This design was run with modified .lib files in place of the original ASAP7 PDK's. Gate delays, capacitances and power were changed (see the excerpt below), so these are not the results of the original ASAP7. The PDK's .lef, .gds and wire RC files are unchanged.

$ cat src/rtl/rgb_scene_sequencer.sv
// Key-driven scene controller for the two RGB LED channels; steps colour phase on a ms dwell.
// All outputs registered (one cycle after inputs); no backpressure, key_pulse always wins over a step.
module rgb_scene_sequencer #(
    parameter int TICK_DIV = 12000,
    parameter int STEP_MS  = 500
) (
    input  logic       clk,
    input  logic       real_rst,
    input  logic       key_pulse,
    input  logic [3:0] speed,
    output logic [1:0] scene,
    output logic [2:0] color0,
    output logic [2:0] color1,
    output logic       en0,
    output logic       en1,
    output logic [3:0] freq0,
    output logic [3:0] freq1,
    output logic       step_strobe
);

    localparam logic [1:0]  S_OFF     = 2'd0;
    localparam logic [1:0]  S_BREATH  = 2'd1;
    localparam logic [1:0]  S_CHASE   = 2'd2;
    localparam logic [1:0]  S_ALT     = 2'd3;
    localparam logic [15:0] TICK_LAST = 16'(TICK_DIV - 1);
    localparam logic [13:0] STEP_W    = 14'(STEP_MS);
    localparam logic [2:0]  CODE_OFF  = 3'b111;

    logic [1:0]  phase;
    logic        side;
    logic [15:0] presc;
    logic [13:0] ms_cnt;

    logic        run;
    logic        tick;
    logic        step;
    logic [13:0] dwell;
    logic [13:0] dwell_m1;
    logic [1:0]  scene_nx;
    logic [1:0]  phase_nx;
    logic [1:0]  phase_adv;
    logic        side_nx;
    logic [2:0]  color0_nx;
    logic [2:0]  color1_nx;
    logic        en0_nx;
    logic        en1_nx;
    logic [3:0]  freq1_nx;

    function automatic logic [1:0] next_phase(input logic [1:0] p);
        return (p == 2'd2) ? 2'd0 : p + 2'd1;
    endfunction

    function automatic logic [2:0] code(input logic [1:0] p);
        case (p)
            2'd0:    return 3'b110;
            2'd1:    return 3'b101;
            default: return 3'b011;
        endcase
    endfunction

    // Greater-or-equal compare lets a mid-dwell speed decrease step at the next tick.
    assign run       = (scene != S_OFF);
    assign tick      = run && (presc == TICK_LAST);
    assign dwell     = STEP_W * (14'(speed) + 14'd1);
    assign dwell_m1  = dwell - 14'd1;
    assign step      = tick && !key_pulse && (ms_cnt >= dwell_m1);
    assign phase_adv = next_phase(phase);

    always_comb begin
        scene_nx = scene;
        phase_nx = phase;
        side_nx  = side;
        if (key_pulse) begin
            scene_nx = scene + 2'd1;
            phase_nx = 2'd0;
            side_nx  = 1'b0;
        end else if (step) begin
            if (scene == S_ALT) begin
                side_nx = ~side;
                if (side) phase_nx = phase_adv;
            end else begin
                phase_nx = phase_adv;
            end
        end
    end

    always_comb begin
        color0_nx = CODE_OFF;
        color1_nx = CODE_OFF;
        en0_nx    = 1'b0;
        en1_nx    = 1'b0;
        freq1_nx  = speed;
        case (scene_nx)
            S_BREATH: begin
                en0_nx    = 1'b1;
                en1_nx    = 1'b1;
                color0_nx = code(phase_nx);
                color1_nx = code(phase_nx);
            end
            S_CHASE: begin
                en0_nx    = 1'b1;
                en1_nx    = 1'b1;
                color0_nx = code(phase_nx);
                color1_nx = code(next_phase(phase_nx));
                freq1_nx  = ~speed;
            end
            S_ALT: begin
                if (side_nx) begin
                    en1_nx    = 1'b1;
                    color1_nx = code(phase_nx);
                end else begin
                    en0_nx    = 1'b1;
                    color0_nx = code(phase_nx);
                end
            end
            default: ;
        endcase
    end

    always_ff @(posedge clk or negedge real_rst) begin
        if (!real_rst) begin
            scene       <= S_OFF;
            phase       <= 2'd0;
            side        <= 1'b0;
            presc       <= 16'd0;
            ms_cnt      <= 14'd0;
            color0      <= CODE_OFF;
            color1      <= CODE_OFF;
            en0         <= 1'b0;
            en1         <= 1'b0;
            freq0       <= 4'd0;
            freq1       <= 4'd0;
            step_strobe <= 1'b0;
        end else begin
            scene <= scene_nx;
            phase <= phase_nx;
            side  <= side_nx;
            if (key_pulse || !run || tick) presc <= 16'd0;
            else                           presc <= presc + 16'd1;
            if (key_pulse || !run || step) ms_cnt <= 14'd0;
            else if (tick)                 ms_cnt <= ms_cnt + 14'd1;
            color0      <= color0_nx;
            color1      <= color1_nx;
            en0         <= en0_nx;
            en1         <= en1_nx;
            freq0       <= speed;
            freq1       <= freq1_nx;
            step_strobe <= step;
        end
    end

endmodule

$ cat config.mk
export PLATFORM = asap7
export DESIGN_NAME = rgb_scene_sequencer
export DESIGN_NICKNAME = d
export VERILOG_FILES = /design/src/rtl/rgb_scene_sequencer.sv
export SDC_FILE = /design/constraint.sdc
export NUM_CORES = 1
export LEC_CHECK = 0
export ABC_CLOCK_PERIOD_IN_PS = 540
export BUFFER_PORTS_ARGS = -buffer_cell BUFx4_ASAP7_75t_R
export CORE_ASPECT_RATIO = 0.8
export CORE_MARGIN = 1.2
export CORE_UTILIZATION = 28
export CORNER = TC
export CTS_CLUSTER_SIZE = 14
export DETAILED_ROUTE_END_ITERATION = 6
export GPL_TIMING_DRIVEN = 0
export PLACE_DENSITY = 0.53
export SYNTH_ARGS = -nofsm -noshare
export SYNTH_HDL_FRONTEND = slang
export SYNTH_SLANG_ARGS = --single-unit
export TC_NLDM_LIB_FILES = /design/modified/asap7sc7p5t_AO_RVT_TT_nldm_211120.lib /design/modified/asap7sc7p5t_INVBUF_RVT_TT_nldm_220122.lib /design/modified/asap7sc7p5t_OA_RVT_TT_nldm_211120.lib /design/modified/asap7sc7p5t_SIMPLE_RVT_TT_nldm_211120.lib /design/modified/asap7sc7p5t_SEQ_RVT_TT_nldm_220123.lib
$ cat constraint.sdc
# times in ps, capacitances in fF
create_clock -name clk -period 540 [get_ports clk]
set_clock_uncertainty 5 [all_clocks]
set_input_delay 108 -clock clk [delete_from_list [all_inputs] [get_ports clk]]
set_output_delay 108 -clock clk [all_outputs]
set_load 5 [all_outputs]
$ cat asap7_excerpts/config.mk
# Excerpt of asap7/config.mk
# A value set with ?= is a default, which the design's own settings replace.
export DONT_USE_CELLS          = *x1p*_ASAP7* *xp*_ASAP7*
export DONT_USE_CELLS          += SDF* ICG*
export IO_PLACER_H             ?= M4
export IO_PLACER_V             ?= M5
export MIN_ROUTING_LAYER       ?= M2
export MIN_CLK_ROUTING_LAYER   ?= M4
export MAX_ROUTING_LAYER       ?= M7
$ cat asap7_excerpts/tech.lef
# Excerpt of asap7/lef/asap7_tech_1x_201209.lef
LAYER M2
  TYPE ROUTING ;
  DIRECTION HORIZONTAL ;
  WIDTH 0.018 ;
  PITCH 0.045 0.036 ;
END M2
LAYER M3
  TYPE ROUTING ;
  DIRECTION VERTICAL ;
  PITCH 0.036 ;
  WIDTH 0.018 ;
END M3
LAYER M4
  TYPE ROUTING ;
  DIRECTION HORIZONTAL ;
  PITCH 0.048 ;
  WIDTH 0.024 ;
END M4
LAYER M5
  TYPE ROUTING ;
  DIRECTION VERTICAL ;
  PITCH 0.048 ;
  WIDTH 0.024 ;
END M5
LAYER M6
  TYPE ROUTING ;
  DIRECTION HORIZONTAL ;
  PITCH 0.064 ;
  WIDTH 0.032 ;
END M6
LAYER M7
  TYPE ROUTING ;
  DIRECTION VERTICAL ;
  PITCH 0.064 ;
  WIDTH 0.032 ;
  TYPE ROUTING ;
  DIRECTION VERTICAL ;
END M7
# Excerpt of asap7/lef/asap7sc7p5t_28_R_1x_220121a.lef
SITE asap7sc7p5t
  CLASS CORE ;
  SIZE 0.054 BY 0.270 ;
END asap7sc7p5t
$ cat asap7_excerpts/setRC.tcl
# Excerpt of asap7/setRC.tcl
# Resistance in kohm and capacitance in fF, per um of wire. Final timing uses extracted values instead.
set_layer_rc -layer M2 -resistance 4.62311E-02 -capacitance 1.84542E-01
set_layer_rc -layer M3 -resistance 3.63251E-02 -capacitance 1.53955E-01
set_layer_rc -layer M4 -resistance 2.03083E-02 -capacitance 1.89434E-01
set_layer_rc -layer M5 -resistance 1.93005E-02 -capacitance 1.71593E-01
set_layer_rc -layer M6 -resistance 1.18619E-02 -capacitance 1.76146E-01
set_layer_rc -layer M7 -resistance 1.25311E-02 -capacitance 1.47030E-01
set_wire_rc -signal -resistance 3.23151E-02 -capacitance 1.73323E-01
set_wire_rc -clock -resistance 5.13971E-02 -capacitance 1.44549E-01
$ cat asap7_excerpts/modified/cells.lib
/* Modified .lib (not the original ASAP7 values) */
/* Excerpt of the modified library that the flow read. It holds, for a selection of cell families,
   the type with the most total area after synthesis of run 1. Some cells of the worst setup path
   after synthesis of run 1 are included. Some of that path's arcs have their delay table, with only
   the index points near the path's slews and loads. Where several tables fit an arc's edges, the
   slowest sets its delay; tables that set no delay on this path are left out. The other tables are
   samples, cut to their first index points. Units and nominal conditions, the same in each file,
   are given once. Other cells, attributes and tables are omitted. */
/* /design/modified/asap7sc7p5t_AO_RVT_TT_nldm_211120.lib (modified) */
library (asap7sc7p5t_AO_RVT_TT_nldm_211120) {
  delay_model : table_lookup;
  capacitive_load_unit (1,ff);
  leakage_power_unit : "1pW";
  time_unit : "1ps";
  voltage_unit : "1V";
  input_threshold_pct_fall : 50;
  input_threshold_pct_rise : 50;
  nom_voltage : 0.7;
  output_threshold_pct_fall : 50;
  output_threshold_pct_rise : 50;
  slew_lower_threshold_pct_fall : 10;
  slew_lower_threshold_pct_rise : 10;
  slew_upper_threshold_pct_fall : 90;
  slew_upper_threshold_pct_rise : 90;
  lu_table_template (delay_template_7x7_x1) {
    variable_1 : input_net_transition;
    variable_2 : total_output_net_capacitance;
  }
  cell (AO221x1_ASAP7_75t_R) {
    area : 0.1458;
    pin (Y) {
      direction : output;
      function : "(A1 * A2) + (B1 * B2) + (C)";
      max_capacitance : 46.08;
      timing () {
        related_pin : "B2";
        timing_sense : positive_unate;
        timing_type : combinational;
        when : "(A1 * !A2 * B1 * !C)";
        cell_fall (delay_template_7x7_x1) {
          index_1 ("10, 20");
          index_2 ("1.44, 2.88");
          values ( \
            "35.2321, 41.72", \
            "38.3471, 44.8341" \
          );
        }
      }
    }
    pin (A1) {
      direction : input;
      capacitance : 0.580449;
    }
    pin (A2) {
      direction : input;
      capacitance : 0.538255;
    }
    pin (B1) {
      direction : input;
      capacitance : 0.636938;
    }
    pin (B2) {
      direction : input;
      capacitance : 0.596493;
    }
    pin (C) {
      direction : input;
      capacitance : 0.592439;
    }
  }
  cell (AOI211x1_ASAP7_75t_R) {
    area : 0.17496;
    leakage_power () {
      value : 48.5292;
    }
    pin (Y) {
      direction : output;
      function : "(!A1 * !B * !C) + (!A2 * !B * !C)";
      max_capacitance : 46.08;
    }
    pin (A1) {
      direction : input;
      capacitance : 1.01026;
    }
    pin (A2) {
      direction : input;
      capacitance : 1.11322;
    }
    pin (B) {
      direction : input;
      capacitance : 1.08323;
    }
    pin (C) {
      direction : input;
      capacitance : 1.18595;
    }
  }
}
/* /design/modified/asap7sc7p5t_INVBUF_RVT_TT_nldm_220122.lib (modified) */
library (asap7sc7p5t_INVBUF_RVT_TT_nldm_211120) {
  lu_table_template (delay_template_7x7_x1) {
    variable_1 : input_net_transition;
    variable_2 : total_output_net_capacitance;
  }
  cell (BUFx2_ASAP7_75t_R) {
    area : 0.0729;
    leakage_power () {
      value : 75.0343;
    }
    pin (Y) {
      direction : output;
      function : "A";
      max_capacitance : 92.16;
    }
    pin (A) {
      direction : input;
      capacitance : 0.737305;
    }
  }
  cell (BUFx3_ASAP7_75t_R) {
    area : 0.08748;
    pin (Y) {
      direction : output;
      function : "A";
      max_capacitance : 92.16;
      timing () {
        related_pin : "A";
        timing_sense : positive_unate;
        timing_type : combinational;
        cell_fall (delay_template_7x7_x1) {
          index_1 ("5, 10, 20");
          index_2 ("5.76, 11.52, 23.04");
          values ( \
            "25.5667, 33.0812, 47.4202", \
            "27.4857, 35.0257, 49.3738", \
            "31.6093, 38.958, 53.2928" \
          );
        }
      }
    }
    pin (A) {
      direction : input;
      capacitance : 0.868834;
    }
  }
  cell (INVx1_ASAP7_75t_R) {
    area : 0.04374;
    leakage_power () {
      value : 45.0197;
    }
    pin (Y) {
      direction : output;
      function : "!A";
      max_capacitance : 46.08;
      timing () {
        related_pin : "A";
        timing_sense : negative_unate;
        timing_type : combinational;
        cell_rise (delay_template_7x7_x1) {
          index_1 ("20, 40");
          index_2 ("1.44, 2.88, 5.76");
          values ( \
            "18.0169, 24.9742, 38.2998", \
            "24.4243, 33.3186, 47.155" \
          );
        }
      }
    }
    pin (A) {
      direction : input;
      capacitance : 0.799707;
    }
  }
}
/* /design/modified/asap7sc7p5t_OA_RVT_TT_nldm_211120.lib (modified) */
library (asap7sc7p5t_OA_RVT_TT_nldm_211120) {
  lu_table_template (delay_template_7x7_x1) {
    variable_1 : input_net_transition;
    variable_2 : total_output_net_capacitance;
  }
  cell (OA211x2_ASAP7_75t_R) {
    area : 0.11664;
    pin (Y) {
      direction : output;
      function : "(A1 * B * C) + (A2 * B * C)";
      max_capacitance : 92.16;
      timing () {
        related_pin : "C";
        timing_sense : positive_unate;
        timing_type : combinational;
        when : "(A1 * A2 * B)";
        cell_fall (delay_template_7x7_x1) {
          index_1 ("20, 40, 80");
          index_2 ("1.44, 2.88");
          values ( \
            "46.3144, 50.7959", \
            "54.7514, 59.2263", \
            "70.5004, 75.0482" \
          );
        }
      }
    }
    pin (A1) {
      direction : input;
      capacitance : 0.600353;
    }
    pin (A2) {
      direction : input;
      capacitance : 0.635797;
    }
    pin (B) {
      direction : input;
      capacitance : 0.484389;
    }
    pin (C) {
      direction : input;
      capacitance : 0.497478;
    }
  }
  cell (OAI21x1_ASAP7_75t_R) {
    area : 0.11664;
    leakage_power () {
      value : 102.262;
    }
    pin (Y) {
      direction : output;
      function : "(!A1 * !A2) + (!B)";
      max_capacitance : 46.08;
    }
    pin (A1) {
      direction : input;
      capacitance : 1.36825;
    }
    pin (A2) {
      direction : input;
      capacitance : 1.17157;
    }
    pin (B) {
      direction : input;
      capacitance : 1.53835;
    }
  }
}
/* /design/modified/asap7sc7p5t_SIMPLE_RVT_TT_nldm_211120.lib (modified) */
library (asap7sc7p5t_SIMPLE_RVT_TT_nldm_211120) {
  lu_table_template (delay_template_7x7_x1) {
    variable_1 : input_net_transition;
    variable_2 : total_output_net_capacitance;
  }
  power_lut_template (power_template_7x7_x1) {
    variable_1 : input_transition_time;
    variable_2 : total_output_net_capacitance;
  }
  cell (AND3x1_ASAP7_75t_R) {
    area : 0.08748;
    leakage_power () {
      value : 109.828;
    }
    pin (Y) {
      direction : output;
      function : "(A * B * C)";
      max_capacitance : 46.08;
      timing () {
        related_pin : "A";
        timing_sense : positive_unate;
        timing_type : combinational;
        cell_rise (delay_template_7x7_x1) {
          index_1 ("5, 10");
          index_2 ("0.72, 1.44");
          values ( \
            "18.1797, 21.319", \
            "19.2552, 22.4338" \
          );
        }
      }
      internal_power () {
        related_pin : "C";
        rise_power (power_template_7x7_x1) {
          index_1 ("5, 10, 20");
          index_2 ("0.72, 1.44");
          values ( \
            "0.0567284, 0.059203", \
            "0.0548629, 0.0572241", \
            "0.0521128, 0.054255" \
          );
        }
      }
    }
    pin (A) {
      direction : input;
      capacitance : 0.636935;
    }
    pin (B) {
      direction : input;
      capacitance : 0.597256;
    }
    pin (C) {
      direction : input;
      capacitance : 0.596473;
    }
  }
  cell (MAJx2_ASAP7_75t_R) {
    area : 0.13122;
    leakage_power () {
      value : 110.119;
    }
    pin (Y) {
      direction : output;
      function : "(A * B) + (A * C) + (B * C)";
      max_capacitance : 92.16;
      timing () {
        related_pin : "A";
        timing_sense : positive_unate;
        timing_type : combinational;
        cell_rise (delay_template_7x7_x1) {
          index_1 ("5, 10");
          index_2 ("1.44, 2.88");
          values ( \
            "23.333, 27.4733", \
            "24.9213, 29.0534" \
          );
        }
      }
    }
    pin (A) {
      direction : input;
      capacitance : 0.60957;
    }
    pin (B) {
      direction : input;
      capacitance : 1.15026;
    }
    pin (C) {
      direction : input;
      capacitance : 0.97819;
    }
  }
  cell (NAND2x1_ASAP7_75t_R) {
    area : 0.08748;
    leakage_power () {
      value : 66.6019;
    }
    pin (Y) {
      direction : output;
      function : "(!A) + (!B)";
      max_capacitance : 46.08;
      timing () {
        related_pin : "A";
        timing_sense : negative_unate;
        timing_type : combinational;
        cell_rise (delay_template_7x7_x1) {
          index_1 ("5, 10");
          index_2 ("0.72, 1.44");
          values ( \
            "13.3865, 17.2103", \
            "15.5993, 19.5487" \
          );
        }
      }
      internal_power () {
        related_pin : "B";
        rise_power (power_template_7x7_x1) {
          index_1 ("5, 10, 20");
          index_2 ("0.72, 1.44");
          values ( \
            "0.162872, 0.169351", \
            "0.156464, 0.16154", \
            "0.150126, 0.153988" \
          );
        }
      }
    }
    pin (A) {
      direction : input;
      capacitance : 0.970379;
    }
    pin (B) {
      direction : input;
      capacitance : 0.970524;
    }
  }
  cell (NOR2x1_ASAP7_75t_R) {
    area : 0.08748;
    leakage_power () {
      value : 59.9058;
    }
    pin (Y) {
      direction : output;
      function : "(!A * !B)";
      max_capacitance : 46.08;
      timing () {
        related_pin : "A";
        timing_sense : negative_unate;
        timing_type : combinational;
        cell_rise (delay_template_7x7_x1) {
          index_1 ("5, 10, 20");
          index_2 ("0.72, 1.44");
          values ( \
            "8.73638, 11.3774", \
            "10.1517, 12.8136", \
            "12.3989, 15.3609" \
          );
        }
      }
    }
    pin (A) {
      direction : input;
      capacitance : 1.06144;
    }
    pin (B) {
      direction : input;
      capacitance : 1.07821;
    }
  }
  cell (OR2x2_ASAP7_75t_R) {
    area : 0.08748;
    pin (Y) {
      direction : output;
      function : "(A) + (B)";
      max_capacitance : 92.16;
      timing () {
        related_pin : "A";
        timing_sense : positive_unate;
        timing_type : combinational;
        cell_rise (delay_template_7x7_x1) {
          index_1 ("10, 20, 40");
          index_2 ("1.44, 2.88");
          values ( \
            "14.5353, 16.9664", \
            "16.9504, 19.3501", \
            "21.1867, 23.6135" \
          );
        }
      }
    }
    pin (A) {
      direction : input;
      capacitance : 0.542187;
    }
    pin (B) {
      direction : input;
      capacitance : 0.557217;
    }
  }
  cell (OR3x1_ASAP7_75t_R) {
    area : 0.08748;
    leakage_power () {
      value : 61.2476;
    }
    pin (Y) {
      direction : output;
      function : "(A) + (B) + (C)";
      max_capacitance : 46.08;
    }
    pin (A) {
      direction : input;
      capacitance : 0.632915;
    }
    pin (B) {
      direction : input;
      capacitance : 0.591776;
    }
    pin (C) {
      direction : input;
      capacitance : 0.592082;
    }
  }
  cell (TIEHIx1_ASAP7_75t_R) {
    area : 0.04374;
    leakage_power () {
      value : 0.517331;
    }
    pin (H) {
      direction : output;
      function : "1";
    }
  }
  cell (XNOR2x2_ASAP7_75t_R) {
    area : 0.16038;
    pin (Y) {
      direction : output;
      function : "(A * B) + (!A * !B)";
      max_capacitance : 92.16;
      timing () {
        related_pin : "B";
        timing_sense : negative_unate;
        timing_type : combinational;
        when : "!A";
        cell_fall (delay_template_7x7_x1) {
          index_1 ("80, 160");
          index_2 ("1.44, 2.88");
          values ( \
            "54.4819, 58.6015", \
            "63.4993, 67.6343" \
          );
        }
      }
    }
    pin (A) {
      direction : input;
      capacitance : 1.37144;
    }
    pin (B) {
      direction : input;
      capacitance : 1.32589;
    }
  }
  cell (XOR2x2_ASAP7_75t_R) {
    area : 0.16038;
    leakage_power () {
      value : 208.187;
    }
    pin (Y) {
      direction : output;
      function : "(A * !B) + (!A * B)";
      max_capacitance : 92.16;
    }
    pin (A) {
      direction : input;
      capacitance : 1.29838;
    }
    pin (B) {
      direction : input;
      capacitance : 1.37056;
    }
  }
}
/* /design/modified/asap7sc7p5t_SEQ_RVT_TT_nldm_220123.lib (modified) */
library (asap7sc7p5t_SEQ_RVT_TT_nldm_220123) {
  lu_table_template (delay_template_7x7) {
    variable_1 : input_net_transition;
    variable_2 : total_output_net_capacitance;
  }
  power_lut_template (passive_power_template_7x1) {
    variable_1 : input_transition_time;
  }
  cell (DFFASRHQNx1_ASAP7_75t_R) {
    area : 0.37908;
    leakage_power () {
      value : 230.844;
    }
    pin (QN) {
      direction : output;
      function : "IQN";
      max_capacitance : 46.08;
      timing () {
        related_pin : "CLK";
        timing_sense : non_unate;
        timing_type : rising_edge;
        cell_rise (delay_template_7x7) {
          index_1 ("5, 10");
          index_2 ("0.72, 1.44");
          values ( \
            "45.6445, 50.2606", \
            "47.1795, 51.7941" \
          );
        }
      }
    }
    pin (CLK) {
      direction : input;
      capacitance : 0.583253;
      internal_power () {
        when : "(!D * !RESETN * !SETN * !QN)";
        rise_power (passive_power_template_7x1) {
          index_1 ("5, 10, 20");
          values ( \
            "0.152198, 0.150542, 0.14776" \
          );
        }
      }
    }
    pin (D) {
      direction : input;
      capacitance : 0.707716;
    }
    pin (RESETN) {
      direction : input;
      capacitance : 0.932135;
    }
    pin (SETN) {
      direction : input;
      capacitance : 1.36011;
    }
    ff (IQN,IQNN) {
      clear : "!SETN";
      clocked_on : "CLK";
      next_state : "!D";
      preset : "!RESETN";
    }
  }
}
(results with the modified .lib)
=== Yosys cells after proc, flatten, opt, wreduce, memory -nomap -nowiden ===
Index checks and enable logic that the tools add are counted.

* Bitwise gates (word level): 2
* Reductions and logical operators: 13
* $add $sub $neg: 7
* Divide/modulo/power cells: 0
* Shift operators: 0
* Multiply operators: 1
* Muxes and demuxes: 24
* $lt $le $gt $ge: 1
* Equality and inequality tests: 9

{| class="wikitable"
|+ Operators with widths
! cell !! number
|-
| 2-to-1 mux 14 bit || 2
|-
| case mux 3 bit (2 select lines) || 3
|-
| adder 16 x 1 -> 16 bit, second input constant || 1
|-
| equality test 16 x 14 -> 1 bit, second input constant || 1
|-
| 2-to-1 mux 16 bit || 1
|-
| adder 14 x 1 -> 14 bit, second input constant || 1
|-
| greater-or-equal comparator 14 bit || 1
|-
| 2-to-1 mux 2 bit || 7
|-
| subtractor 14 x 1 -> 14 bit, second input constant || 1
|-
| multiplier 7 x 5 -> 12 bit, first input constant || 1
|-
| equality test 2 bit, second input constant || 5
|-
| case mux 3 bit (3 select lines) || 1
|-
| adder 2 x 1 -> 2 bit, second input constant || 3
|-
| equality test 2 x 1 -> 1 bit, second input constant || 3
|-
| 2-to-1 mux 3 bit || 2
|-
| adder 4 x 1 -> 5 bit, second input constant || 1
|-
| 2-to-1 mux 1 bit || 5
|-
| logical NOT 2 bit || 2
|-
| 2-to-1 mux 4 bit || 1
|-
| NOT 4 bit || 1
|-
| case mux 1 bit (2 select lines) || 2
|-
| nonzero test 2 bit || 2
|-
| logical AND 1 bit || 3
|-
| logical OR 1 bit || 3
|-
| 3 further kinds || 4
|}

* ROM bits: 0
* Output and inout port bits: 19
* Register bits: 52
* Input bits: 7
* Memories kept: 0
* Bits in writable memories: 0
* Latch bits: 0

=== Longest topological paths before layout ===
Gate-level depths: netlist of run 1.

* Depth in word-level cells: 12
* Depth in mapped cells: 10

=== Worst setup path before layout of run 1 ===
Ideal clock, no wire load.

* Path kind: input port to flip-flop
* Start: in speed[3]
* End: reg color1[1]
* Stages: 9
* Path buffers: 1
* Data arrival time: 481.5 ps
* Setup time: 7.5 ps
* Slack: 46.0 ps
* Cell sequence: BUFx3 INVx1 OR2x2 AOI211x1 OA211x2 AOI221x1 XNOR2x2 AO221x1 AO221x2

* Longest elaborated chain between the ends: 12
* Elaborated cells between the ends (all ways): 20
* Classes of those cells: 3 x add/sub; 1 x mul; 1 x order compare; 3 x eq/ne; 9 x mux; 3 x reduce/logical

{| class="wikitable"
|+ Ends and longest elaborated chain
! element !! RTL line !! RTL
|-
| start, declared || 10 || <nowiki>input logic [3:0] speed,</nowiki>
|-
| adder 4 x 1 -> 5 bit (*) || 64 || <nowiki>assign dwell = STEP_W * (14'(speed) + 14'd1);</nowiki>
|-
| multiplier 7 x 5 -> 12 bit (*) || 64 ||
|-
| subtractor 14 x 1 -> 14 bit (*) || 65 || <nowiki>assign dwell_m1 = dwell - 14'd1;</nowiki>
|-
| greater-or-equal comparator 14 bit (*) || 66 || <nowiki>assign step = tick && !key_pulse && (ms_cnt >= dwell_m1);</nowiki>
|-
| logical AND 1 bit (*) || 66 ||
|-
| 2-to-1 mux 2 bit || 77 || <nowiki>end else if (step) begin</nowiki>
|-
| 2-to-1 mux 2 bit || 73 || <nowiki>if (key_pulse) begin</nowiki>
|-
| adder 2 x 1 -> 2 bit or equality test 2 bit (tied branches) || 50 || <nowiki>return (p == 2'd2) ? 2'd0 : p + 2'd1;</nowiki>
|-
| 2-to-1 mux 2 bit || 50 ||
|-
| equality test 2 x 1 -> 1 bit or logical NOT 2 bit (tied branches) || 54 || <nowiki>case (p)</nowiki>
|-
| case mux 3 bit (2 select lines) || 54 ||
|-
| case mux 3 bit (3 select lines) (*) || 93 || <nowiki>case (scene_nx)</nowiki>
|-
| net color1_nx[1] || 44 || <nowiki>logic [2:0] color1_nx;</nowiki>
|-
| end signal, assigned || 143 || <nowiki>color1 <= color1_nx;</nowiki>
|-
| end, declared || 13 || <nowiki>output logic [2:0] color1,</nowiki>
|}

The timed path passes the listed nets; every way through them passes the cells marked *.
A chain may end at the register's enable or synchronous reset.

=== Worst setup path after layout of run 1 ===
* Start: reg scene[0]
* End: reg color0[2]

* Longest elaborated chain between the ends: 10
* Elaborated cells between the ends (all ways): 22
* Classes of those cells: 1 x add/sub; 5 x eq/ne; 10 x mux; 6 x reduce/logical

{| class="wikitable"
|+ Ends and longest elaborated chain
! element !! RTL line !! RTL
|-
| start, declared || 11 || <nowiki>output logic [1:0] scene,</nowiki>
|-
| start signal, assigned || 135 || <nowiki>scene <= scene_nx;</nowiki>
|-
| nonzero test 2 bit || 62 || <nowiki>assign run = (scene != S_OFF);</nowiki>
|-
| logical AND 1 bit || 63 || <nowiki>assign tick = run && (presc == TICK_LAST);</nowiki>
|-
| logical AND 1 bit (2 in series) || 66 ||
|-
| 2-to-1 mux 2 bit || 77 ||
|-
| 2-to-1 mux 2 bit || 73 ||
|-
| equality test 2 x 1 -> 1 bit or logical NOT 2 bit (tied branches) || 54 ||
|-
| case mux 3 bit (2 select lines) || 54 ||
|-
| 2-to-1 mux 3 bit || 108 || <nowiki>if (side_nx) begin</nowiki>
|-
| case mux 3 bit (2 select lines) (*) || 93 ||
|-
| net color0_nx[2] || 43 || <nowiki>logic [2:0] color0_nx;</nowiki>
|-
| end signal, assigned || 142 || <nowiki>color0 <= color0_nx;</nowiki>
|-
| end, declared || 12 || <nowiki>output logic [2:0] color0,</nowiki>
|}

Marked as above.

=== The excerpt's cells in the synthesized netlist of run 1 ===
{| class="wikitable"
|+ Instances and area
! library cell !! number !! total area (um^2)
|-
| DFFASRHQNx1 || 52 || 19.712
|-
| AND3x1 || 25 || 2.187
|-
| NAND2x1 || 19 || 1.662
|-
| OAI21x1 || 14 || 1.633
|-
| XOR2x2 || 10 || 1.604
|-
| INVx1 || 32 || 1.400
|-
| XNOR2x2 || 8 || 1.283
|-
| AOI211x1 || 7 || 1.225
|-
| OR3x1 || 14 || 1.225
|-
| OR2x2 || 12 || 1.050
|-
| NOR2x1 || 8 || 0.700
|-
| AO221x1 || 4 || 0.583
|-
| OA211x2 || 4 || 0.467
|-
| BUFx2 || 4 || 0.292
|-
| BUFx3 || 3 || 0.262
|-
| MAJx2 || 2 || 0.262
|-
| TIEHIx1 || 1 || 0.044
|-
| types not in the excerpt (22) || 62 || 7.057
|-
| all cells || 281 || 42.646
|}

=== Cell delays on the worst setup path before layout of run 1 ===
Ideal clock, no wire load.

* Path kind: input port to flip-flop
* Input arrival: 108.0 ps

{| class="wikitable"
|+ Arcs
! library cell !! pins !! edges !! input slew (ps) !! load (fF) !! arc delay (ps) !! arrival at the output (ps)
|-
| BUFx3 || A to Y || fall to fall || 0.0 || 9.17 || 28.1 || 136.1
|-
| INVx1 || A to Y || fall to rise || 28.1 || 3.16 || 29.7 || 165.8
|-
| OR2x2 || A to Y || rise to rise || 39.3 || 1.78 || 21.6 || 187.4
|-
| AOI211x1 || A2 to Y || rise to fall || 9.4 || 1.80 || 24.5 || 211.9
|-
| OA211x2 || C to Y || fall to fall || 43.2 || 1.03 || 54.7 || 266.6
|-
| AOI221x1 || B2 to Y || fall to rise || 15.7 || 9.30 || 72.0 || 338.7
|-
| XNOR2x2 || B to Y || rise to fall || 137.3 || 0.59 || 58.5 || 397.2
|-
| AO221x1 || B2 to Y || fall to fall || 13.7 || 2.58 || 41.5 || 438.7
|-
| AO221x2 || C to Y || fall to fall || 27.0 || 0.70 || 42.8 || 481.5
|}

* Data arrival time: 481.5 ps
* Required time: 527.5 ps
* Slack: 46.0 ps

(results with the modified .lib)
==> results of run 1 <==
==> layout by cell type, fill, tap and decap left out, types with 2 or more instances in the layout <==
master       synthesis  layout
AND2x2              15      15
NAND2x1             19      19
OR2x2               12      12
NOR2x1               8       8
DFFASRHQNx1         52      52
NOR3x1               2       2
OR4x1                3       3
AO221x2              2       2
AND3x1              25      25
INVx1               32      32
AND5x1               2       2
OR5x1                3       3
AOI22x1              3       3
OR3x1               14      14
AO221x1              4       4
OA21x2               4       4
AOI211x1             7       7
BUFx3                3       3
AOI21x1              3       3
BUFx4                0      29
TIEHIx1              1      52
OAI21x1             14      14
MAJx2                2       2
AO21x1               9       9
XOR2x2              10      10
BUFx2                4       4
BUFx10               0       2
OA211x2              4       4
XNOR2x2              8       8
NAND2x2              2       2
AND4x1               4       4
==> metal layers <==
layer	wire length, um	vias up	global-route usage, %
M1	-	1069	-
M2	344	1567	10.5
M3	316	100	7.39
M4	42	16	1.06
M5	16	0	1.23
M6	0	0	0
M7	0	-	0
==> state kept, by name, indices dropped and copies added, names as in the netlist, 2 cells and up <==
register / cells
presc: 16
ms_cnt: 14
freq0: 4
freq1: 4
color0: 3
color1: 3
phase: 2
scene: 2
==> synthesized netlist by cell type (all sizes together) (3+ instances only) <==
cell / instances
AND2: 15
AND3: 25
AND4: 4
AO21: 10
AO221: 6
AOI21: 3
AOI211: 7
AOI22: 3
BUF: 10
DFFASRHQN: 52
INV: 33
NAND2: 21
NOR2: 8
OA21: 4
OA211: 4
OAI21: 14
OR2: 12
OR3: 14
OR4: 3
OR5: 3
XNOR2: 9
XOR2: 10
==> report_power, final <==
| part | leakage, nW | switching (mW) | internal [mW] |
|---|---|---|---|
| clock | 0.797 | 0.0429 | 0.0274 |
| combinational | 19.1 | 0.0791 | 0.0380 |
| sequential | 6.54 | 0.0156 | 0.0590 |
| total | 26.5 | 0.138 | 0.124 |
==> cells by family (layout without fill, tap and decap cells) <==
family	count (synthesis)	count (layout)	synth area share (%)
xor+xnor	19	19	7.18
fa+ha+maj	2	2	0.615
other cells	1	52	0.103
flops	52	52	46.2
buf+inv	43	75	6.02
compound gates	55	55	16.3
simple gates	109	109	23.6
==> worst paths after layout <==
kind	to	slack, ps	depth (start not counted)
worst max-delay path	color0[2]	55	9
worst min-delay path	freq0[3]	42	1
worst max register to register	color0[2]	55	9
worst min register to register	ms_cnt[13]	54	1
max in group asynchronous	color0[2]	391	1
min in group asynchronous	freq0[1]	67	1
==> area by class of cell <==
type,count,area share [%]
plain buffers,10,2.13
clock buffers,8,2.15
inverters,33,2.93
multi-input cells,185,40.0
flip-flops and latches,52,38.8
well taps,80,4.60
tie cells,52,4.48
repair buffers,24,4.83
==> stage by stage <==
stage	hold slack (ps)	setup WS [ps]	total power, mW	cells
2_1_floorplan	52.7	46.0	0.164	332
3_3_place_gp	54.7	-17.2	0.195	436
3_5_place_dp	55.8	-21.7	0.195	436
4_1_cts	40.5	50.2	0.266	444
5_1_grt	38.6	33.9	0.276	444
6_report	42.3	55.2	0.262	444
==> worst reg2reg max path, stage delays in order, from the launching register on <==
cell         delay [ps]
DFFASRHQNx1          85
NAND2x1              52
AND5x1               40
AND4x1               39
OA211x2              38
AOI221x1             78
XOR2x2               72
AO21x2               33
INVx4                14
NAND2x2              13
==> results.md, run 1 <==
* Mapped Area at around 43 sq um
* Cells after Synth at roughly 280
* Resize count post-CTS at 0
* TritonCTS Buffers at 5
* Worst Hold Class: in2reg
* First-pass GRT wire length at roughly 1.2 mm
* Die Wd at between 15 and 20 um
* DP Wirelength at about 520 um
* Syn avg cell area at ~0.15 sq um
* Setup crit start: scene[0]
* Max-cap violation count at 0
* Cell taking the most area after synthesis: DFFASRHQNx1
* CTS Buffer Depth at 2
* TNS Setup at 0 ps
* Routed Antenna Nets at 0
* Starting density of the core at 28.8%
* Post-synthesis register bit count at 52
* Residual DRC count at 0
* Clock Latency Late Sink at roughly 73 ps
* Post-Route Utilization at between 30% and 40%
* CTS tree: built
* Layout cell share with drive strength beyond 1 at roughly 29%
* Fmax at between 2000 and 2500 MHz
* Post-synthesis cell type count at 39
* Pwr dens at between 5000 and 6000 mW/mm^2
* Min Tclk post-route at slightly below 500 ps
* Hold Violations, Final at 0
* Finished layout cell area at 50.8 sq um
* Routed len/inst at about 1.6 um
* Crit Reg-Reg Startpoint: scene[0]
* Antenna Cells at 0
* Iteration-0 DRC Markers at 89
* Crit-path max cell delay at around 85 ps
* Die span in y at 13.4 um
* Top-area cell type share of the netlist area at between 40 and 50%
* Core area at 148 sq um
* Clock sinks at 52
* CP Data Required Time at around 590 ps
* Crit share post-route at about nine tenths
* Port Buffers at 24
* CP max FO at 10
* Tot GR Track Use at roughly 4.1%
* Max_slew headroom at between 40% and 50%
* Io pins at 26
* Top FF cell, synth: DFFASRHQNx1
* LEAKAGE at about 26 nW
* Final setup vio count at 0
* Slew Viols, Final at 0
* Post-CTS Setup Repair Bufs at 0
* Outcome: completed
* Final nets at 370
* Hold path start: speed[3]
* Ranking of synthesized cells by area: DFFASRHQNx1 46%, AND3x1 5.1%, NAND2x1 3.9%
* CTS root buf: BUFx4
* FILL cells at 720
* Largest net degree at the start of global routing at 53
* Vias in the first global route at 2446
* CP bufs+invs at 1
* Remaining Overflow, GRT at 0
* Arr. time, crit path at between 500 and 600 ps
* FF/Latch Area at roughly 20 sq um
* Critical path launch point type: register
* FP Rows at 40
* Kind of critical path: reg2reg
* Placed instance area at slightly below 50 sq um
* Total Routed Length at 720 um
* Vias at roughly 2800
* GPL Wtd Cong at 0.515
* Synth Warn # at 1
* Sequential fraction of the synthesis area at 46.2%
* Clock Pin Slew Worst Setup and Hold Paths at approximately 35 ps
* H-tree depth at 2
* Family with the most delay on the worst path: compound AO/OA/AOI/OAI gates
* CP max-delay cell: DFFASRHQNx1
* Detailed Routing Iterations Pass 1 at 4
* Worst vdd ir at ~1500 uV
* Crit. End Element: register
* Unrepaired setup endpoints after global routing: false
* Hold_buf cts at 0
* Worst slew pin tran at around 180 ps
* Layout area overhead at 19.0%
* Die Area at between 200 and 250 sq um
* Via/cell ratio at approximately 6.2
* Multi-input gate area at between 20 and 25 sq um
* Cell chain of the critical path: NAND2x1 > AND5x1 > AND4x1 > OA211x2 > AOI221x1 > XOR2x2 > AO21x2 > INVx4 > NAND2x2
* Ys async rst share at 100%
Power figures use the tool's default switching activity.
==> run 2, diff against run 1 <==
--- a/config.mk
+++ b/config.mk
@@ -5,16 +5,16 @@
 export SDC_FILE = /design/constraint.sdc
 export NUM_CORES = 1
 export LEC_CHECK = 0
-export ABC_CLOCK_PERIOD_IN_PS = 540
+export ABC_CLOCK_PERIOD_IN_PS = 520
 export BUFFER_PORTS_ARGS = -buffer_cell BUFx4_ASAP7_75t_R
 export CORE_ASPECT_RATIO = 0.8
 export CORE_MARGIN = 1.2
-export CORE_UTILIZATION = 28
+export CORE_UTILIZATION = 50
 export CORNER = TC
 export CTS_CLUSTER_SIZE = 14
 export DETAILED_ROUTE_END_ITERATION = 6
 export GPL_TIMING_DRIVEN = 0
-export PLACE_DENSITY = 0.53
+export PLACE_DENSITY = 0.77
 export SYNTH_ARGS = -nofsm -noshare
 export SYNTH_HDL_FRONTEND = slang
 export SYNTH_SLANG_ARGS = --single-unit
==> constraint.sdc (replaced) <==
# times in ps, capacitances in fF
create_clock -name clk -period 520 [get_ports clk]
set_clock_uncertainty 5 [all_clocks]
set_input_delay 104 -clock clk [delete_from_list [all_inputs] [get_ports clk]]
set_output_delay 104 -clock clk [all_outputs]
set_load 5 [all_outputs]
(results with the modified .lib)
==> results.md, run 2 (synthesis gave the netlist of run 1 again) <==
* Comb pwr share at 47.3% (+2.6 points)
* Final instance count without filler cells at 423 (-4.7%)
* Clock sinks at 52 (unchanged)
* Hold path start: speed[3]
* Hold Path End: freq0[3]
* Layout area overhead at 16.8%
* TNS Setup at 0 ps (unchanged)
* Resize count post-CTS at 0 (unchanged)
* GPL Wtd Cong at 0.565 (+9.8%)
* PnR worst setup slack at 25.5 ps (-29.6 ps)
* Vias in the first global route at 2591 (+5.9%)
* Clock Latency Late Sink at 73 ps (about the same)
* First-pass GRT wire length at 1.14 mm (-3.3%)
* Routed Antenna Nets at 0 (unchanged)
* Most frequent cells in the layout: 52 x DFFASRHQNx1, 52 x TIEHIx1, 32 x INVx1
* Layout cell share with drive strength beyond 1 at 28.4% (-0.20 points)
* WHS Path Cells at 1 (unchanged)
* M3 wire len at 336 um (+6.3%)
* Port Buffers at 24 (unchanged)
* Via/cell ratio at 6.43 (+3.8%)
* Worst Hold Class: in2reg
* CTS Buffer Depth at 2 (unchanged)
* M4 Use GR at 1.30% (+0.24 points)
* H-tree depth at 2 (unchanged)
* FP Rows at 30 (-25%)
* CP max-delay cell: DFFASRHQNx1
* TritonCTS Buffers at 5 (unchanged)
* Worst slack at placement at -34.7 ps (-13.0 ps)
* Psw at 140 uW (+1.9%)
* CTS tree: built
* Hold Violations, Final at 0 (unchanged)
* Crit Reg-Reg Startpoint: scene[0]
* Crit-path max cell delay at 89 ps (+4 ps)
* Final setup vio count at 0 (unchanged)
* Vias at 2721 (-1.1%)
* Detailed Routing Iterations Pass 1 at 2 (-2)
* Hold WS at 32.7 ps (-9.59 ps)
* Worst-case reg-to-reg path depth at 9 (unchanged)
* Iteration-0 DRC Markers at 92 (+3.4%)
* M3 global-route usage at 13.3% (+5.9 points)
* LEAKAGE at 26.1 nW (-1.3%)
* FF/Latch Area at 19.7 sq um (unchanged)
* FILL cells at 418 (-42%)
* Min Tclk post-route at 494 ps (+9.64 ps)
* Max FFs per register at 16 (unchanged)
* Largest net degree at the start of global routing at 53 (unchanged)
* DP Wirelength at 501 um (-4.0%)
* Critical path launch point type: register
* Remaining Overflow, GRT at 0 (unchanged)
* Cell chain of the critical path: NAND2x1 > AND5x1 > AND4x1 > OA211x2 > AOI221x1 > XOR2x2 > AO21x2 > INVx4 > NAND2x2
* Max-cap violation count at 0 (unchanged)
* Hold_buf cts at 0 (unchanged)
* Max_slew headroom at 44.3% (+0.54 points)
* Post-Place Cells at 416 (-4.6%)
* CTS root buf: BUFx2
* Routed len/inst at 1.57 um (-2.9%)
* Final nets at 370 (unchanged)
* Arr. time, crit path at 543 ps (+8 ps)
* Starting density of the core at 51.3% (+23 points)
* Crit share post-route at 95.1% (+5.3 points)
* Worst vdd ir at 3080 uV (+110%)
* Post-CTS Setup Repair Bufs at 0 (unchanged)
* CP max FO at 10 (unchanged)
* Total Routed Length at 666 um (-7.5%)
* Clock Pin Slew Worst Setup and Hold Paths at 59 ps (+24 ps)
* Sw frac at 54.6% (+2.0 points)
* Die span in y at 10.7 um (-21%)
* Outcome: completed
* Largest registers: presc (16), ms_cnt (14)
* Fmax at 2020 MHz (-1.9%)
* Internal cell power at 117 uW (-6.1%)
* Seq pwr share at 30.1% (+1.6 points)
* Core area at 83.1 sq um (-44%)
* Crit. End Element: register
* Reg-to-reg endpoint: color0[2]
* Pwr dens at 5160 mW/mm^2 (about the same)
* Multi-input gate area at 20.3 sq um (unchanged)
* Io pins at 26 (unchanged)
* Die Area at 136 sq um (-38%)
* Antenna Cells at 0 (unchanged)
* Clock network fraction of total power at 22.5% (-4.3 points)
* M2 WL at 274 um (-20%)
* M4 Wirelength at 40 um (-4.8%)
* Unrepaired setup endpoints after global routing: false
* Kind of critical path: reg2reg
* Die Wd at 12.7 um (-21%)
* CP Data Required Time at 569 ps (-22 ps)
* Residual DRC count at 0 (unchanged)
* M2 GRT Util at 14.2% (+3.7 points)
* R2r setup slk at 26 ps (-30 ps)
* Register with the most flip-flops: presc
* Most Crowded Layer GR: M2
* Worst slew pin tran at 178 ps (-1.71 ps)
* Tot GR Track Use at 6.26% (+2.2 points)
* Slew Viols, Final at 0 (unchanged)
==> run 2: cell types whose count changed in the layout (fill, tap and decap cells not counted) <==
cell / change
BUFx10: -2
BUFx2: +5
BUFx4: -5
BUFx8: +1
==> run 2: how the worst max path moves through the flow <==
stage	start	endpoint	cells after the start	slack (ps)
finish	scene[0]	color0[2]	9	26
global route	scene[0]	color0[2]	9	15
CTS	scene[0]	color0[2]	9	30
detailed placement	speed[3]	color1[1]	10	-35
global placement	speed[3]	color1[2]	10	-28
floorplan	speed[3]	color1[1]	9	30
==> run 2: metal layers <==
metal,part of all wire (%),up-vias
M7,0,-
M6,0,0
M5,2.1,0
M4,6.0,11
M3,50,116
M2,41,1526
M1,-,1068
==> run 2: layout make-up <==
cell class                 count  share of cell area (%)
buffer                        10                    2.17
clock buffer                   7                    1.43
inverter                      33                    2.99
multi-input combinational    185                    40.8
sequential                    52                    39.6
tap                           60                    3.51
tie                           52                    4.57
timing repair buffer          24                    4.92
==> run 2: critical path: cells and delay by family, from the launching register on <==
| kind | cells | cell delay (ps) |
|---|---|---|
| xor+xnor | 1 | 72 |
| compound gates | 3 | 151 |
| simple gates | 4 | 141 |
| flops | 1 | 89 |
| buf+inv | 1 | 13 |
==> run 2: stage by stage <==
stage               util (%)  instance area [sq um]  total power, mW
finish                  59.9                   49.8            0.257
global route            59.9                   49.8            0.270
CTS                     59.9                   49.8            0.259
detailed placement      59.1                   49.1            0.202
global placement        59.1                   49.1            0.200
floorplan                  -                   44.9            0.170
==> run 2: power by group through the flow <==
| stage | clock network, mW | registers, mW | logic (mW) |
|---|---|---|---|
| global placement | 0 | 0.0791 | 0.121 |
| finish | 0.0578 | 0.0775 | 0.122 |
| global route | 0.0623 | 0.0788 | 0.128 |
| floorplan | 0 | 0.0778 | 0.0923 |
| CTS | 0.0591 | 0.0775 | 0.123 |
| detailed placement | 0 | 0.0795 | 0.122 |
==> run 3, diff against run 2 <==
--- a/config.mk
+++ b/config.mk
@@ -5,12 +5,13 @@
 export SDC_FILE = /design/constraint.sdc
 export NUM_CORES = 1
 export LEC_CHECK = 0
-export ABC_CLOCK_PERIOD_IN_PS = 520
+export ABC_CLOCK_PERIOD_IN_PS = 580
 export BUFFER_PORTS_ARGS = -buffer_cell BUFx4_ASAP7_75t_R
 export CORE_ASPECT_RATIO = 0.8
 export CORE_MARGIN = 1.2
 export CORE_UTILIZATION = 50
 export CORNER = TC
+export CTS_BUF_LIST = BUFx16f_ASAP7_75t_R
 export CTS_CLUSTER_SIZE = 14
 export DETAILED_ROUTE_END_ITERATION = 6
 export GPL_TIMING_DRIVEN = 0
==> constraint.sdc (replaced) <==
# times in ps, capacitances in fF
create_clock -name clk -period 580 [get_ports clk]
set_clock_uncertainty 5 [all_clocks]
set_input_delay 116 -clock clk [delete_from_list [all_inputs] [get_ports clk]]
set_output_delay 116 -clock clk [all_outputs]
set_load 5 [all_outputs]
(results with the modified .lib)
==> results.md, run 3 (synthesis gave the netlist of run 1 again) <==
* Vias at 2746 (+0.92%)
* Detailed Routing Iterations Pass 1 at 4 (+2)
* Slew Viols, Final at 0 (unchanged)
* First-pass GRT wire length at 1.15 mm (+0.96%)
* M4 Wirelength at 42 um (+5.0%)
* Pwr dens at 5280 mW/mm^2 (+2.3%)
* Port Buffers at 24 (unchanged)
* Die Area at 136 sq um (unchanged)
* CTS tree: built
* Clock sinks at 52 (unchanged)
* Max FFs per register at 16 (unchanged)
* Finished layout cell area at 50.8 sq um (+2.0%)
* FP Rows at 30 (unchanged)
* Arr. time, crit path at 556 ps (+13 ps)
* CP Data Required Time at 617 ps (+48 ps)
* PnR worst setup slack at 60.3 ps (+34.8 ps)
* Crit. End Element: register
* M3 wire len at 338 um (+0.60%)
* Unrepaired setup endpoints after global routing: false
* Worst Hold Class: reg2reg
* Register with the most flip-flops: presc
* H-tree depth at 2 (unchanged)
* Post-CTS Setup Repair Bufs at 0 (unchanged)
* Routed len/inst at 1.59 um (+1.1%)
* Vias in the first global route at 2593 (+0.077%)
* Tot GR Track Use at 6.34% (+0.073 points)
* Total Routed Length at 673 um (+1.1%)
* Die Wd at 12.7 um (unchanged)
* Power Total at 268 uW (+4.3%)
* CTS Buffer Depth at 2 (unchanged)
* Hold WS at 56.2 ps (+23.6 ps)
* Core area at 83.1 sq um (unchanged)
* Resize count post-CTS at 0 (unchanged)
* Layout cell share with drive strength beyond 1 at 27.8% (-0.55 points)
* Max-cap violation count at 0 (unchanged)
* Clock Latency Late Sink at 51 ps (-22 ps)
* Worst slack at placement at 13.3 ps (+48.0 ps)
* Worst slew pin tran at 177 ps (-1.63 ps)
* Remaining Overflow, GRT at 0 (unchanged)
* M2 WL at 275 um (+0.36%)
* Io pins at 26 (unchanged)
* Via/cell ratio at 6.49 (+0.92%)
* Max_slew headroom at 44.8% (+0.51 points)
* Largest registers: presc (16), ms_cnt (14)
* CP max FO at 10 (unchanged)
* Final instance count without filler cells at 423 (unchanged)
* GPL Wtd Cong at 0.565 (unchanged)
* Min Tclk post-route at between 500 and 600 ps
* LEAKAGE at 27.1 nW (+3.8%)
* Residual DRC count at 0 (unchanged)
* Clock Pin Slew Worst Setup and Hold Paths at 15 ps (-44 ps)
* Routed Antenna Nets at 0 (unchanged)
* Most frequent cells in the layout: 52 x DFFASRHQNx1, 52 x TIEHIx1, 34 x INVx1
* CTS root buf: BUFx16f
* Critical path launch point type: input pin
* TNS Setup at 0 ps (unchanged)
* Final nets at 370 (unchanged)
* Layout area overhead at 19.0%
* Post-Route Utilization at 61.1% (+1.2 points)
* Crit share post-route at about nine tenths
* TritonCTS Buffers at 5 (unchanged)
* Placed instance area at 49.1 sq um (unchanged)
* Hold_buf cts at 0 (unchanged)
* Kind of critical path: in2reg
* Starting density of the core at 51.3% (unchanged)
* Highest metal used: M5
* Outcome: completed
* DP Wirelength at 501 um (unchanged)
* Final setup vio count at 0 (unchanged)
* Hold Violations, Final at 0 (unchanged)
* Post-Place Cells at 416 (unchanged)
* Antenna Cells at 0 (unchanged)
* Worst vdd ir at 3730 uV (+21%)
* Fmax at 1920 MHz
* Die span in y at 10.7 um (unchanged)
* Iteration-0 DRC Markers at 114 (+24%)
* Largest net degree at the start of global routing at 53 (unchanged)
-- run 3: cell types whose count changed in the layout (fill, tap and decap cells not counted) --
cell and change:
BUFx16f +5, BUFx2 -5, BUFx8 -2, INVx1 +2
-- run 3: final timing paths --
kind / from / end / slack [ps] / cells after the start
min: ms_cnt[13] / ms_cnt[13] / 56 / 1
max reg2reg: scene[0] / color1[2] / 95 / 8
max: speed[3] / color1[2] / 60 / 10
min reg2reg: ms_cnt[13] / ms_cnt[13] / 56 / 1
max in group asynchronous: real_rst / color0[2] / 398 / 1
min in group asynchronous: real_rst / freq0[1] / 102 / 1
-- run 3: layer usage --
layer | GRT usage (%) | vias up
M1 | - | 1068
M2 | 14.6 | 1527
M3 | 13.3 | 139
M4 | 1.22 | 12
M5 | 1.73 | 0
M6 | 0 | 0
M7 | 0 | -
-- run 3: final cells by class --
type	count	area (sq um)
Fill cell	409	32.3
Multi-Input combinational cell	185	20.3
Sequential cell	52	19.7
Timing Repair Buffer	24	2.45
Tie cell	52	2.27
Tap cell	60	1.75
Clock buffer	5	1.60
Inverter	33	1.49
Buffer	10	1.08
Clock inverter	2	0.0875
-- run 3: power breakdown --
| group | internal (mW) | leakage [nW] | total [mW] | switching [mW] |
|---|---|---|---|---|
| clock | 0.0427 | 1.45 | 0.0887 | 0.0459 |
| combinational | 0.0354 | 19.1 | 0.109 | 0.0736 |
| sequential | 0.0555 | 6.54 | 0.0703 | 0.0147 |
| total | 0.134 | 27.1 | 0.268 | 0.134 |
-- run 3: critical path, stage by stage --
cell and delay [ps]:
BUFx4 28, BUFx3 35, INVx1 35, OR2x2 24, AOI211x1 27, OA211x2 57, AOI221x1 80, XNOR2x2 62
AO221x1 43, AO221x2 44
